==> src/rtl/audio_out_fifo.sv <==
// Playback buffer between the packet decoder and the I2S serializer; paces the
// host with one-cycle sample requests and recovers from underflow by re-priming.
//
// state    | meaning
// ---------+--------------------------------------------------------------
// ST_IDLE  | stopped: writes dropped silently, reads return zero, no requests
// ST_PRIME | filling: writes accepted, reads return zero without popping
// ST_RUN   | playing: reads pop the FIFO, refill requested at low water
module audio_out_fifo #(
  parameter int DEPTH       = 16,
  parameter int AW          = 4,
  parameter int LOW_WATER   = 4,
  parameter int START_LEVEL = 8,
  parameter int BURST       = 4,
  parameter int REQ_TIMEOUT = 4095,
  parameter int TO_W        = 12
) (
  input  logic          i_mon_clk,
  input  logic          i_reset,
  input  logic          i_audio_start,
  input  logic          i_audio_stop,
  input  logic          i_wr_valid,
  input  logic [31:0]   i_wr_data,
  input  logic          i_rd_req,
  output logic [31:0]   o_rd_data,
  output logic          o_rd_valid,
  output logic          o_audio_req,
  output logic [AW:0]   o_level,
  output logic          o_playing,
  output logic          o_underflow,
  output logic          o_overflow,
  output logic [7:0]    o_underflow_count
);

  typedef enum logic [1:0] {ST_IDLE, ST_PRIME, ST_RUN} state_t;

  localparam int CW = $clog2(BURST + 1);
  localparam logic [AW:0]   FULL_LVL  = (AW+1)'(DEPTH);
  localparam logic [AW:0]   START_LVL = (AW+1)'(START_LEVEL);
  localparam logic [AW:0]   LOW_LVL   = (AW+1)'(LOW_WATER);
  localparam logic [CW-1:0] BURST_CR  = CW'(BURST);
  localparam logic [TO_W-1:0] TO_INIT = TO_W'(REQ_TIMEOUT);

  state_t          r_state;
  logic [31:0]     r_mem [DEPTH];
  logic [AW-1:0]   r_wr_ptr;
  logic [AW-1:0]   r_rd_ptr;
  logic [AW:0]     r_level;
  logic [31:0]     r_rd_data;
  logic            r_rd_valid;
  logic            r_audio_req;
  logic            r_playing;
  logic            r_underflow;
  logic            r_overflow;
  logic [7:0]      r_uf_count;
  logic            r_pending;
  logic [CW-1:0]   r_credits;
  logic [TO_W-1:0] r_timer;

  logic   w_flush;
  logic   w_full;
  logic   w_empty;
  logic   w_active;
  logic   w_pop;
  logic   w_uflow;
  logic   w_wr_ok;
  logic   w_wr_drop;
  logic   w_issue;
  state_t w_next_state;

  // Start/stop flush the FIFO, so a word or read arriving with them is discarded.
  assign w_flush   = i_audio_start | i_audio_stop;
  assign w_full    = (r_level == FULL_LVL);
  assign w_empty   = (r_level == '0);
  assign w_active  = !w_flush && (r_state != ST_IDLE);
  assign w_pop     = !w_flush && (r_state == ST_RUN) && i_rd_req && !w_empty;
  assign w_uflow   = !w_flush && (r_state == ST_RUN) && i_rd_req && w_empty;
  assign w_wr_ok   = w_active && i_wr_valid && (!w_full || w_pop);
  assign w_wr_drop = w_active && i_wr_valid && w_full && !w_pop;
  assign w_issue   = !w_flush && !r_pending &&
                     (((r_state == ST_PRIME) && (r_level < START_LVL)) ||
                      ((r_state == ST_RUN) && (r_level <= LOW_LVL)));

  always_comb begin
    w_next_state = r_state;
    if (i_audio_stop) begin
      w_next_state = ST_IDLE;
    end else if (i_audio_start) begin
      w_next_state = ST_PRIME;
    end else begin
      case (r_state)
        ST_PRIME: if (r_level >= START_LVL) w_next_state = ST_RUN;
        ST_RUN:   if (w_uflow) w_next_state = ST_PRIME;
        default:  w_next_state = r_state;
      endcase
    end
  end

  always_ff @(posedge i_mon_clk) begin
    if (w_wr_ok) r_mem[r_wr_ptr] <= i_wr_data;
  end

  always_ff @(posedge i_mon_clk) begin
    if (i_reset) begin
      r_state     <= ST_IDLE;
      r_wr_ptr    <= '0;
      r_rd_ptr    <= '0;
      r_level     <= '0;
      r_rd_data   <= '0;
      r_rd_valid  <= 1'b0;
      r_audio_req <= 1'b0;
      r_playing   <= 1'b0;
      r_underflow <= 1'b0;
      r_overflow  <= 1'b0;
      r_uf_count  <= '0;
      r_pending   <= 1'b0;
      r_credits   <= '0;
      r_timer     <= '0;
    end else begin
      r_state     <= w_next_state;
      r_playing   <= (w_next_state == ST_RUN);
      r_rd_valid  <= i_rd_req;
      r_underflow <= w_uflow;
      r_overflow  <= w_wr_drop;
      r_audio_req <= w_issue;
      if (i_rd_req) r_rd_data <= w_pop ? r_mem[r_rd_ptr] : '0;

      if (i_audio_start && !i_audio_stop) begin
        r_uf_count <= '0;
      end else if (w_uflow && (r_uf_count != 8'hFF)) begin
        r_uf_count <= r_uf_count + 1'b1;
      end

      if (w_flush) begin
        r_wr_ptr <= '0;
        r_rd_ptr <= '0;
        r_level  <= '0;
      end else begin
        if (w_wr_ok) r_wr_ptr <= r_wr_ptr + 1'b1;
        if (w_pop)   r_rd_ptr <= r_rd_ptr + 1'b1;
        if (w_wr_ok && !w_pop)      r_level <= r_level + 1'b1;
        else if (w_pop && !w_wr_ok) r_level <= r_level - 1'b1;
      end

      // One request in flight: it retires on its last credited word or on timeout.
      if (w_flush) begin
        r_pending <= 1'b0;
        r_credits <= '0;
        r_timer   <= '0;
      end else if (w_issue) begin
        r_pending <= 1'b1;
        r_credits <= BURST_CR;
        r_timer   <= TO_INIT;
      end else if (r_pending) begin
        r_timer <= r_timer - 1'b1;
        if (w_wr_ok && (r_credits != '0)) r_credits <= r_credits - 1'b1;
        if ((w_wr_ok && (r_credits <= CW'(1))) || (r_timer <= TO_W'(1)))
          r_pending <= 1'b0;
      end
    end
  end

  assign o_rd_data         = r_rd_data;
  assign o_rd_valid        = r_rd_valid;
  assign o_audio_req       = r_audio_req;
  assign o_level           = r_level;
  assign o_playing         = r_playing;
  assign o_underflow       = r_underflow;
  assign o_overflow        = r_overflow;
  assign o_underflow_count = r_uf_count;

endmodule
==> config.mk <==
export PLATFORM = asap7
export DESIGN_NAME = audio_out_fifo
export DESIGN_NICKNAME = d
export VERILOG_FILES = /design/src/rtl/audio_out_fifo.sv
export SDC_FILE = /design/constraint.sdc
export NUM_CORES = 1
export LEC_CHECK = 0
export ABC_AREA = 1
export BUFFER_PORTS_ARGS = -buffer_cell BUFx2_ASAP7_75t_R
export CORE_MARGIN = 1
export CORE_UTILIZATION = 55
export CORNER = BC
export DETAILED_ROUTE_END_ITERATION = 10
export GPL_TIMING_DRIVEN = 0
export PLACE_DENSITY = 0.74
export SYNTH_ARGS = -nofsm -noshare
export SYNTH_HDL_FRONTEND = slang
export SYNTH_SLANG_ARGS = --single-unit
export TNS_END_PERCENT = 10
==> constraint.sdc <==
# times in ps, capacitances in fF
create_clock -name i_mon_clk -period 830 [get_ports i_mon_clk]
set_input_delay 83 -clock i_mon_clk [delete_from_list [all_inputs] [get_ports i_mon_clk]]
set_output_delay 83 -clock i_mon_clk [all_outputs]
set_load 5 [all_outputs]
Yosys cells after proc, flatten, opt, wreduce, memory -nomap -nowiden
Memories as Yosys holds them, arrays and structs flattened. A register that Yosys moved wholly into a read port is not among the register bits. Cells that the tools add are included.

Memories kept: 1. Flip-flop bits (word level): 76. RAM bits: 512. Latch bits: 0. Input bits: 38. Memory bits (read-only): 0.

Shift operators: 0. Add/sub/neg operators: 7. Multipliers: 0. Muxes and demuxes: 20. $lt $le $gt $ge: 5. Reduce and logical (&&, ||, !) cells: 40. Div/mod/pow operators: 0. Bitwise operators: 1. Equal/unequal tests: 5.

Memories: r_mem (depth 16, width 32, read ports 1, clocked after memory_dff 1, write ports 1, line 45) `logic [31:0] r_mem [DEPTH];`.

Operator list (number): $mux 32 (1); $mux 12 (2); $logic_and 1x1->1 (19); $le 12x1->1 const B (1); $sub 12x1->12 const B (1); $mux 5 (2); $mux 3 (3); $add 4x1->4 const B (2); $add 8x1->8 const B (1); $mux 2 (4); $mux 4 (2); $ne 8x8->1 const B (1); $reduce_bool 2->1 (4); $logic_not 1->1 (7); $add 5x1->5 const B (1); $eq 5x5->1 const B (1); $ge 5x4->1 const B (1); $le 5x3->1 const B (1); $logic_not 5->1 (1); $lt 5x4->1 const B (1); $mux 1 (5); $sub 5x1->5 const B (1); $eq 2x2->1 const B (2); $pmux 2 s2 (1); 9 further kinds (13).

Logic depth before layout (Yosys ltp)
Gate-level depths: netlist of run 1.

Depth in word-level cells: 12. Depth in mapped cells: 13. Depth with buffers taken out: 12.

Worst setup path after synthesis of run 1
OpenSTA, ideal clock, no wires.

Path kind: input -> register. From: input port i_audio_stop. To: register r_level[3] (netlist: o_level[3]). Buffers on the path: 0. Arrival time: 306.1 ps. Stages: 12. Path slack: 510.1 ps. Setup time: 13.9 ps. Cells stage by stage: NOR2x2 NAND2x1 NOR2x2 NAND2x1 INVx2 NOR2x1 FAx1 FAx1 XNOR2x2 AND3x1 NOR2x1 AOI21x1.

Longest elaborated chain between the ends: 10. Elaborated cells on any way between the ends: 16. Those cells by class: mux (1); bitwise (1); reduce/logical (14).

RTL lines: from (decl) (line 21) `input logic i_audio_stop,`; $or 1x1->1 (*) (line 72) `assign w_flush = i_audio_start | i_audio_stop;`; $logic_not 1->1 (line 75, 76); $logic_and 1x1->1 (3 in a row) (line 76) `assign w_pop = !w_flush && (r_state == ST_RUN) && i_rd_req && !w_empty;`; $logic_or 1x1->1 (line 78) `assign w_wr_ok = w_active && i_wr_valid && (!w_full || w_pop);`; $logic_and 1x1->1 (line 78); $logic_not 1->1 (line 142) `else if (w_pop && !w_wr_ok) r_level <= r_level - 1'b1;`; $logic_and 1x1->1 (line 142); $reduce_bool 2->1 (no source line); to (signal assigned) (line 141) `if (w_wr_ok && !w_pop) r_level <= r_level + 1'b1;`; to (signal assigned) (line 142); to (decl) (line 48) `logic [AW:0] r_level;`.

Mark *: on every way between the ends. The rest lies on a longest branch, timed or not. A chain may end at the register's enable or synchronous reset.

Worst setup path after layout of run 1
From: register r_level[0] (netlist: o_level[0]). To: register r_level[3] (netlist: o_level[3]).

Longest elaborated chain between the ends: 8. Elaborated cells on any way between the ends: 16. Those cells by class: add/sub (2); eq/ne (1); mux (2); reduce/logical (11).

RTL lines: parallel branches: the longest is 8 deep, another holds $sub 5x1->5.

Parallel ways; which one is timed is not known. The select of a mux whose other input is x is not followed.

==> flow_summary.ini, run 1 <==
[timing]
period_minus_slack_ps = 337
clock_skew_ps = 8.04
rsz0062_at_grt = no
final_hold_viol_count = 0
setup_viol = 0
slew_viol_final = 0
finalSetupTns_ps = 0
finalCritPeriodShare_pct = 40.6
worst-slew-pin-transition_ps = 94.4
fmax_mhz = 2970
maxSlewHeadroom_pct = 70.5
timing.hold.ws_ps = 25.1

[routing]
vias = 31591
routedWlPerCell_um = 3.05
drtIter0Drc = 420
drtPass1Iterations = 4
drtAntennaViolNets = 0
drc = 0
wl_um = 11900
viasPerCell = 8.12

[floorplanning]
start_util_pct = 55.7
rows = 104
chipWidth_um = 30.4
die_y_um = 30.4
fp.coreArea_um2 = 796
ioPinCount = 88
die_area_um2 = 924

[layout]
antenna_cells = 0
final_area_um2 = 470
layout-drive-gt1-share_pct = 23.7
area_growth_pct = 5.88
fin_nets = 3647

[yosys]
synth-async-reset-ratio_pct = 0
ys_ff_latch = 592
synth_area_leaders = DFFHQNx1 39%, OAI21x1 19%, NOR2x1 7.0%
syn_inst = 3517
yosysMostFrequentCell = OAI21x1
synth_ff_type = DFFHQNx1
synth_common_cells = 717 x OAI21x1, 592 x DFFHQNx1, 371 x INVx1
synth_top_area_share_pct = 38.9
yosysSeqAreaShare_pct = 38.9
synth_nets = 3557
syn_area_um2 = 444
synth.distinct_cells = 30
yosysTopAreaCell = DFFHQNx1
avgSynthCellArea_um2 = 0.126
yosys_warnings = 1

[placed_design]
place_area_um2 = 455
place_hpwl_um = 8220
io_buffers = 54
gp_congestion = 0.611

[power]
p_leak_nw = 329
switching_share_pct = 23.0
seqPwrFrac_pct = 52.9
power.switching_mw = 0.480
combinationalPowerShare_pct = 5.8
clkPwrFrac_pct = 41.3
powerDensity_nw_per_um2 = 4440
peakVddDrop_mv = 2.32
p_int_mw = 1.60

[critical_path]
worstPathArrival_ps = 400
path_class = reg -> reg
required_ps = 893
critPathLaunchType = flip-flop
end_kind = flip-flop
cp_max_fo = 8

[run_status]
status = complete, no violations

[clock_network]
h-tree-depth = 2
post_cts.repair.setup_buffers = 0
clock_sinks = 592
cts_root_buf = BUFx8
cts_hold_buffers = 0
cts_buffer_depth = 3
worstSkewPairLatency_ps = 74
cts_resized = 0
cts_tree = done
clk_pin_slew_worst_paths_ps = 14
cts_buffers = 34

[grt]
grt.total_usage_pct = 15.2
globalRouteOverflowTotal = 0
grt_max_degree = 25
grt_pass1_vias = 26878
grt_first_pass_wirelength_um = 16900

[job]
cap_viol_max_count = 0

[hold_path]
hold_path_class = in -> reg
[metal layers]
| metal | track usage (%) | vias up | routed length [um] |
|---|---|---|---|
| M1 | - | 11508 | - |
| M2 | 35.8 | 17734 | 4310 |
| M3 | 30.8 | 2107 | 5670 |
| M4 | 4.69 | 226 | 1570 |
| M5 | 2.65 | 16 | 294 |
| M6 | 0 | 0 | 17 |
| M7 | 0 | - | 0 |
[cell families after synthesis]
kind of cell	Yosys count	share of synthesized area (%)
xor+xnor	9	0.325
buf+inv	654	8.77
compound gates	1344	33.5
flops	592	38.9
simple gates	916	18.4
fa+ha+maj	2	0.0920
[area by class of cell]
type	instances	area (um^2)
Multi-Input combinational cell	2271	232
Tap cell	261	7.61
Timing Repair Buffer	54	3.94
Buffer	280	22.5
Clock inverter	9	1.28
Fill cell	4348	326
Clock buffer	50	13.3
Inverter	374	16.4
Sequential cell	592	173
[path summary, 6_finish.rpt]
| path | startpoint | to | slack [ps] | depth (start not counted) |
|---|---|---|---|---|
| setup / recovery | o_level[0] | o_level[3] | 493 | 12 |
| hold / removal | i_audio_stop | r_state[0] | 25 | 2 |
| setup reg to reg | o_level[0] | o_level[3] | 493 | 12 |
| hold reg to reg | r_timer[1] | r_timer[1] | 42 | 1 |
[worst max-delay path: stages, from the launching register on]
cell and delay [ps]:
DFFHQNx1 51, NAND2x1 29, NOR2x1 19, NAND2x1 18
NAND2x1 24, INVx2 30, NOR2x1 23, FAx1 40
FAx1 25, XNOR2x2 28, AND3x1 20, NOR2x1 10
AOI21x1 8
[cell usage in the layout, fill, tap and decap left out, types with 22 or more instances in the layout]
| master | netlist | routed |
|---|---|---|
| OAI21x1 | 717 | 717 |
| DFFHQNx1 | 592 | 592 |
| INVx1 | 371 | 371 |
| NOR2x1 | 357 | 357 |
| NAND2x1 | 334 | 334 |
| OA21x2 | 262 | 262 |
| BUFx2 | 198 | 257 |
| AO21x1 | 209 | 209 |
| AND2x2 | 176 | 176 |
| AOI21x1 | 122 | 122 |
| BUFx3 | 59 | 59 |
| AOI211x1 | 34 | 34 |
| BUFx16f | 0 | 30 |
| AND3x1 | 22 | 22 |
[power by group through the flow]
stage / logic (mW) / clock network [mW] / registers [mW]
after global placement: 0.120 / 0 / 1.14
after detailed placement: 0.120 / 0 / 1.14
after global routing: 0.126 / 0.887 / 1.10
after floorplan: 0.105 / 0 / 1.14
after CTS: 0.121 / 0.858 / 1.11
final: 0.121 / 0.860 / 1.10
[flip-flops by register name, summed over array words and instances, names as in the netlist, named ones only]
name	flops
r_mem	512
o_rd_data	32
r_timer	12
o_underflow_count	8
o_level	5
r_rd_ptr	4
r_wr_ptr	4
r_credits	3
r_state	2
o_audio_req	1
o_overflow	1
o_playing	1
o_rd_valid	1
o_underflow	1
r_pending	1
[per-stage QoR]
step / cells / power, mW / util, % / setup WS (ps)
final: 3891 / 2.09 / 59.0 / 493
after global routing: 3891 / 2.12 / 59.0 / 478
after CTS: 3891 / 2.08 / 59.0 / 492
after detailed placement: 3832 / 1.26 / 57.2 / 464
after global placement: 3832 / 1.26 / 57.2 / 466
after floorplan: 3517 / 1.25 / - / 510
Power figures use the tool's default switching activity.
==> run 2, diff against run 1 <==
--- a/config.mk
+++ b/config.mk
@@ -12,7 +12,7 @@
 export CORNER = BC
 export DETAILED_ROUTE_END_ITERATION = 10
 export GPL_TIMING_DRIVEN = 0
-export PLACE_DENSITY = 0.74
+export PLACE_DENSITY = 0.77
 export SYNTH_ARGS = -nofsm -noshare
 export SYNTH_HDL_FRONTEND = slang
 export SYNTH_SLANG_ARGS = --single-unit
==> constraint.sdc (replaced) <==
# times in ps, capacitances in fF
create_clock -name i_mon_clk -period 300 [get_ports i_mon_clk]
set_input_delay 30 -clock i_mon_clk [delete_from_list [all_inputs] [get_ports i_mon_clk]]
set_output_delay 30 -clock i_mon_clk [all_outputs]
set_load 5 [all_outputs]
==> flow_summary.ini, run 2 (synthesized netlist as in run 1, its figures left out) <==
[clock_network]
cts_root_buf = BUFx8
cts_buffer_depth = 3
worstSkewPairLatency_ps = 81
clock_sinks = 592
cts_buffers = 31
cts_tree = done
h-tree-depth = 1
clk_pin_slew_worst_paths_ps = 24

[grt]
grt.total_usage_pct = 14.9
grt_max_degree = 26
grt_pass1_vias = 27483
grt_first_pass_wirelength_um = 16700
globalRouteOverflowTotal = 0

[layout]
final_cell_mix = 717 x OAI21x1, 590 x DFFHQNx1, 371 x INVx1, 361 x BUFx2, 357 x NOR2x1
antenna_cells = 0
top_register = r_mem
regArea_um2 = 173
final_common_cell = OAI21x1
multi_input_area_um2 = 232
final_util_pct = 60.0
fin_nets = 3754
final_area_um2 = 478
nFillCells = 4415
largest_register_ffs = 512
area_growth_pct = 7.64
layout-drive-gt1-share_pct = 26.0

[routing]
drc = 0
m2Wirelength_um = 4150
routedWlPerCell_um = 2.92
drtIter0Drc = 430
wl_um = 11700
drtAntennaViolNets = 0
wl_m4_um = 1650
drtPass1Iterations = 4
vias = 31558
viasPerCell = 7.89
dr_wl_m3_um = 5580

[floorplanning]
rows = 104
fp.coreArea_um2 = 796
die_area_um2 = 924
die_y_um = 30.4
ioPinCount = 88
start_util_pct = 55.7
chipWidth_um = 30.4

[timing]
fmax_mhz = 3430
setup_viol = 0
slew_viol_final = 0
worst-slew-pin-transition_ps = 100
fin_ws_ps = 8.49
final_hold_viol_count = 1
maxSlewHeadroom_pct = 68.7
finalCritPeriodShare_pct = 97.2
clock_skew_ps = 11.7
timing.hold.ws_ps = -1.07
period_minus_slack_ps = 292

[critical_path]
critPathLaunchType = flip-flop
worstPathArrival_ps = 359
path_class = reg -> reg
end_kind = flip-flop
cp_max_fo = 10
required_ps = 367

[power]
powerDensity_nw_per_um2 = 12100
p_leak_nw = 335
peakVddDrop_mv = 6.69

[placed_design]
io_buffers = 54
place_hpwl_um = 8150
pre_cts_ws_ps = -22.8
place_area_um2 = 455
gp_congestion = 0.609

[run_status]
status = complete, but fails checks
violations = negative hold slack

[job]
cap_viol_max_count = 0

[hold_path]
hold_path_class = in -> reg
run 2: changes by cell type in the layout (fill, tap and decap cells not counted), moves of 3 or more:
cell,delta
BUFx12,-4
BUFx2,+104
BUFx24,+3
BUFx3,+5
BUFx4f,+4
NAND2x1,-3
NAND2x2,+3
run 2: metal layers:
metal  share of wire, %  track usage [%]  up-vias
M7                0.043                0        -
M6                 0.21            0.141        2
M5                  2.2             2.22       12
M4                   14             4.47      203
M3                   48             30.5     2106
M2                   36             35.1    17513
M1                    -                -    11722
run 2: worst paths after layout:
path / cells after the start / end / slack, ps / start
setup / recovery: 10 / r_mem[2][14] / 8 / r_state[1]
hold / removal: 4 / r_mem[6][8] / -1 / i_wr_data[8]
setup reg to reg: 10 / r_mem[2][14] / 8 / r_state[1]
hold reg to reg: 1 / r_timer[1] / 41 / r_timer[1]
run 2: final cells by class:
class / instances / area share [%]
tap: 261 / 1.59
clock buffer: 48 / 2.73
buffer: 280 / 4.71
multi-input combinational: 2271 / 48.7
clock inverter: 8 / 0.201
sequential: 592 / 36.1
timing repair buffer: 164 / 2.52
inverter: 374 / 3.44
run 2: through the flow:
step / hold slack [ps] / setup TNS, ps / instances / power [mW]
2_1_floorplan: 28.0 / 0 / 3517 / 3.44
4_1_cts: 0.0464 / 0 / 3994 / 5.78
3_3_place_gp: 41.0 / -28.8 / 3832 / 3.49
6_report: -1.07 / 0 / 3998 / 5.78
3_5_place_dp: 41.2 / -29.6 / 3832 / 3.49
5_1_grt: 0.751 / -0.0242 / 3998 / 5.86
run 2: timing repair:
item | CTS | global route
setup endpoints to repair | 2 | 2
gates resized for setup | 4 | 2
hold buffers | 105 | 0
pin swaps | 2 | 3
setup buffers | 1 | 4
hold endpoints to repair | 316 | 0
run 2: report_power, final:
part	switching [mW]	leakage [nW]	internal [mW]	total, mW
Combinational	0.200	234	0.170	0.370
Sequential	0.0270	87.6	3.02	3.05
Clock	1.11	13.6	1.25	2.36
Total	1.33	335	4.45	5.78
run 2: critical path, cell delays in order, from the launching register on:
cell and delay (ps):
DFFHQNx1 40, BUFx6f 16, INVx2 8, NAND2x2 12, NOR2x2 16, OAI21x1 34
NOR2x2 30, NAND2x2 35, BUFx2 33, OA21x2 23, BUFx2 12
==> run 3, diff against run 2 <==
--- a/config.mk
+++ b/config.mk
@@ -7,7 +7,6 @@
 export LEC_CHECK = 0
 export ABC_AREA = 1
 export BUFFER_PORTS_ARGS = -buffer_cell BUFx2_ASAP7_75t_R
-export CORE_MARGIN = 1
 export CORE_UTILIZATION = 55
 export CORNER = BC
 export DETAILED_ROUTE_END_ITERATION = 10
==> constraint.sdc (replaced) <==
# times in ps, capacitances in fF
create_clock -name i_mon_clk -period 300 [get_ports i_mon_clk]
set_input_delay 15 -clock i_mon_clk [delete_from_list [all_inputs] [get_ports i_mon_clk]]
set_output_delay 15 -clock i_mon_clk [all_outputs]
set_load 5 [all_outputs]
==> flow_summary.ini, run 3 (synthesized netlist as in run 1, its figures left out) <==
[routing]
vias = 31950
drtPass1Iterations = 4
wl_um = 11700
drc = 0
drtIter0Drc = 396
drtAntennaViolNets = 0
viasPerCell = 7.85
routedWlPerCell_um = 2.87

[critical_path]
worstPathArrival_ps = 360
cp_slowest_cell = DFFHQNx1
critPathTopFamily = simple AND/OR/NAND/NOR gates
required_ps = 368
end_kind = flip-flop
crit_buf_inv = 4
cpPeakStageDelay_ps = 40
critPathLaunchType = flip-flop
cp_max_fo = 10
cp_cell_sequence = BUFx6f > INVx2 > NAND2x2 > NOR2x2 > OAI21x1 > NOR2x2 > NAND2x2 > BUFx2 > OA21x2 > BUFx2
path_class = reg -> reg

[timing]
slew_viol_final = 0
worst-slew-pin-transition_ps = 103
finalSetupTns_ps = 0
maxSlewHeadroom_pct = 67.9
final_hold_viol_count = 0
fin_ws_ps = 7.91
clock_skew_ps = 11.9
period_minus_slack_ps = 292
rsz0062_at_grt = no
finalCritPeriodShare_pct = 97.4
setup_viol = 0
fmax_mhz = 3420

[clock_network]
clock_sinks = 592
worstSkewPairLatency_ps = 82
cts_tree = done
clk_pin_slew_worst_paths_ps = 15
cts_buffers = 31
cts_root_buf = BUFx8
cts_buffer_depth = 3
h-tree-depth = 1

[grt]
globalRouteOverflowTotal = 0
grt_first_pass_wirelength_um = 16800
m4_usage_pct = 4.32
m2_usage_pct = 35.2
grt_max_degree = 26
grt_pass1_vias = 27761
grt.total_usage_pct = 14.9
grt_busiest_layer = M2
gr-usage-m3_pct = 30.6

[layout]
final_common_cell = OAI21x1
final_area_um2 = 483
layout-drive-gt1-share_pct = 27.4
fin_cells = 4070
antenna_cells = 0
top_register = r_mem
largest_register_ffs = 512
final_util_pct = 60.7
fin_nets = 3826
final_cell_mix = 717 x OAI21x1, 590 x DFFHQNx1, 433 x BUFx2, 371 x INVx1, 357 x NOR2x1
area_growth_pct = 8.82

[floorplanning]
rows = 104
die_y_um = 30.4
die_area_um2 = 924
fp.coreArea_um2 = 796
chipWidth_um = 30.4
ioPinCount = 88
start_util_pct = 55.7

[placed_design]
place_area_um2 = 455
io_buffers = 54
gp_congestion = 0.609
place_hpwl_um = 8150
pre_cts_ws_ps = -22.8
placedCellCount = 3832

[run_status]
status = complete, no violations

[power]
p_leak_nw = 339
combinationalPowerShare_pct = 6.7
peakVddDrop_mv = 6.69
switching_share_pct = 23.1
power.switching_mw = 1.34
powerDensity_nw_per_um2 = 12000
clkPwrFrac_pct = 40.7
seqPwrFrac_pct = 52.6
p_int_mw = 4.46

[hold_path]
hold_path_class = in -> reg

[job]
cap_viol_max_count = 0
[run 3: stage by stage]
step | hold slack (ps) | power [mW]
floorplan | 13.0 | 3.44
detailed placement | 32.0 | 3.49
global placement | 31.2 | 3.49
finish | 1.96 | 5.80
CTS | 0.142 | 5.80
global route | 0.984 | 5.88
[run 3: final timing paths]
| kind | slack (ps) | end | startpoint | cells after the start |
|---|---|---|---|---|
| max | 8 | r_mem[2][14] | r_state[1] | 10 |
| max reg2reg | 8 | r_mem[2][14] | r_state[1] | 10 |
| min reg2reg | 41 | r_timer[1] | r_timer[1] | 1 |
| min | 2 | r_mem[12][9] | i_wr_data[9] | 5 |
[run 3: tightest hold or removal path: stages]
cell and delay (ps):
BUFx2 10, BUFx2 12, BUFx2 13, BUFx2 22
OA21x2 20
[run 3: metal layers]
layer  routed length [um]  vias to the layer above  part of all wire [%]
M7                      0                        -                     0
M2                   4190                    17749                    36
M6                     18                        0                  0.15
M3                   5610                     2113                    48
M1                      -                    11866                     -
M4                   1590                      214                    14
M5                    258                        8                   2.2
[run 3: repair_timing]
item	in CTS	in global routing
endpoints found under the hold margin	570	2
pin swaps	2	3
endpoints found under the setup margin	2	2
resized for setup	4	2
hold buffers	176	1
setup buffers	1	4
[run 3: power by group through the flow]
stage | logic [mW] | clock network [mW] | registers [mW]
5_1_grt | 0.402 | 2.43 | 3.05
3_3_place_gp | 0.333 | 0 | 3.16
3_5_place_dp | 0.335 | 0 | 3.16
4_1_cts | 0.385 | 2.35 | 3.06
6_report | 0.387 | 2.36 | 3.05
2_1_floorplan | 0.289 | 0 | 3.16
[run 3: final cells by class]
type / count / area, um^2
sequential: 592 / 173
fill: 4404 / 313
buffer: 280 / 22.5
timing repair buffer: 236 / 17.3
clock buffer: 48 / 13.1
tap: 261 / 7.61
inverter: 374 / 16.4
multi-input combinational: 2271 / 232
clock inverter: 8 / 0.962
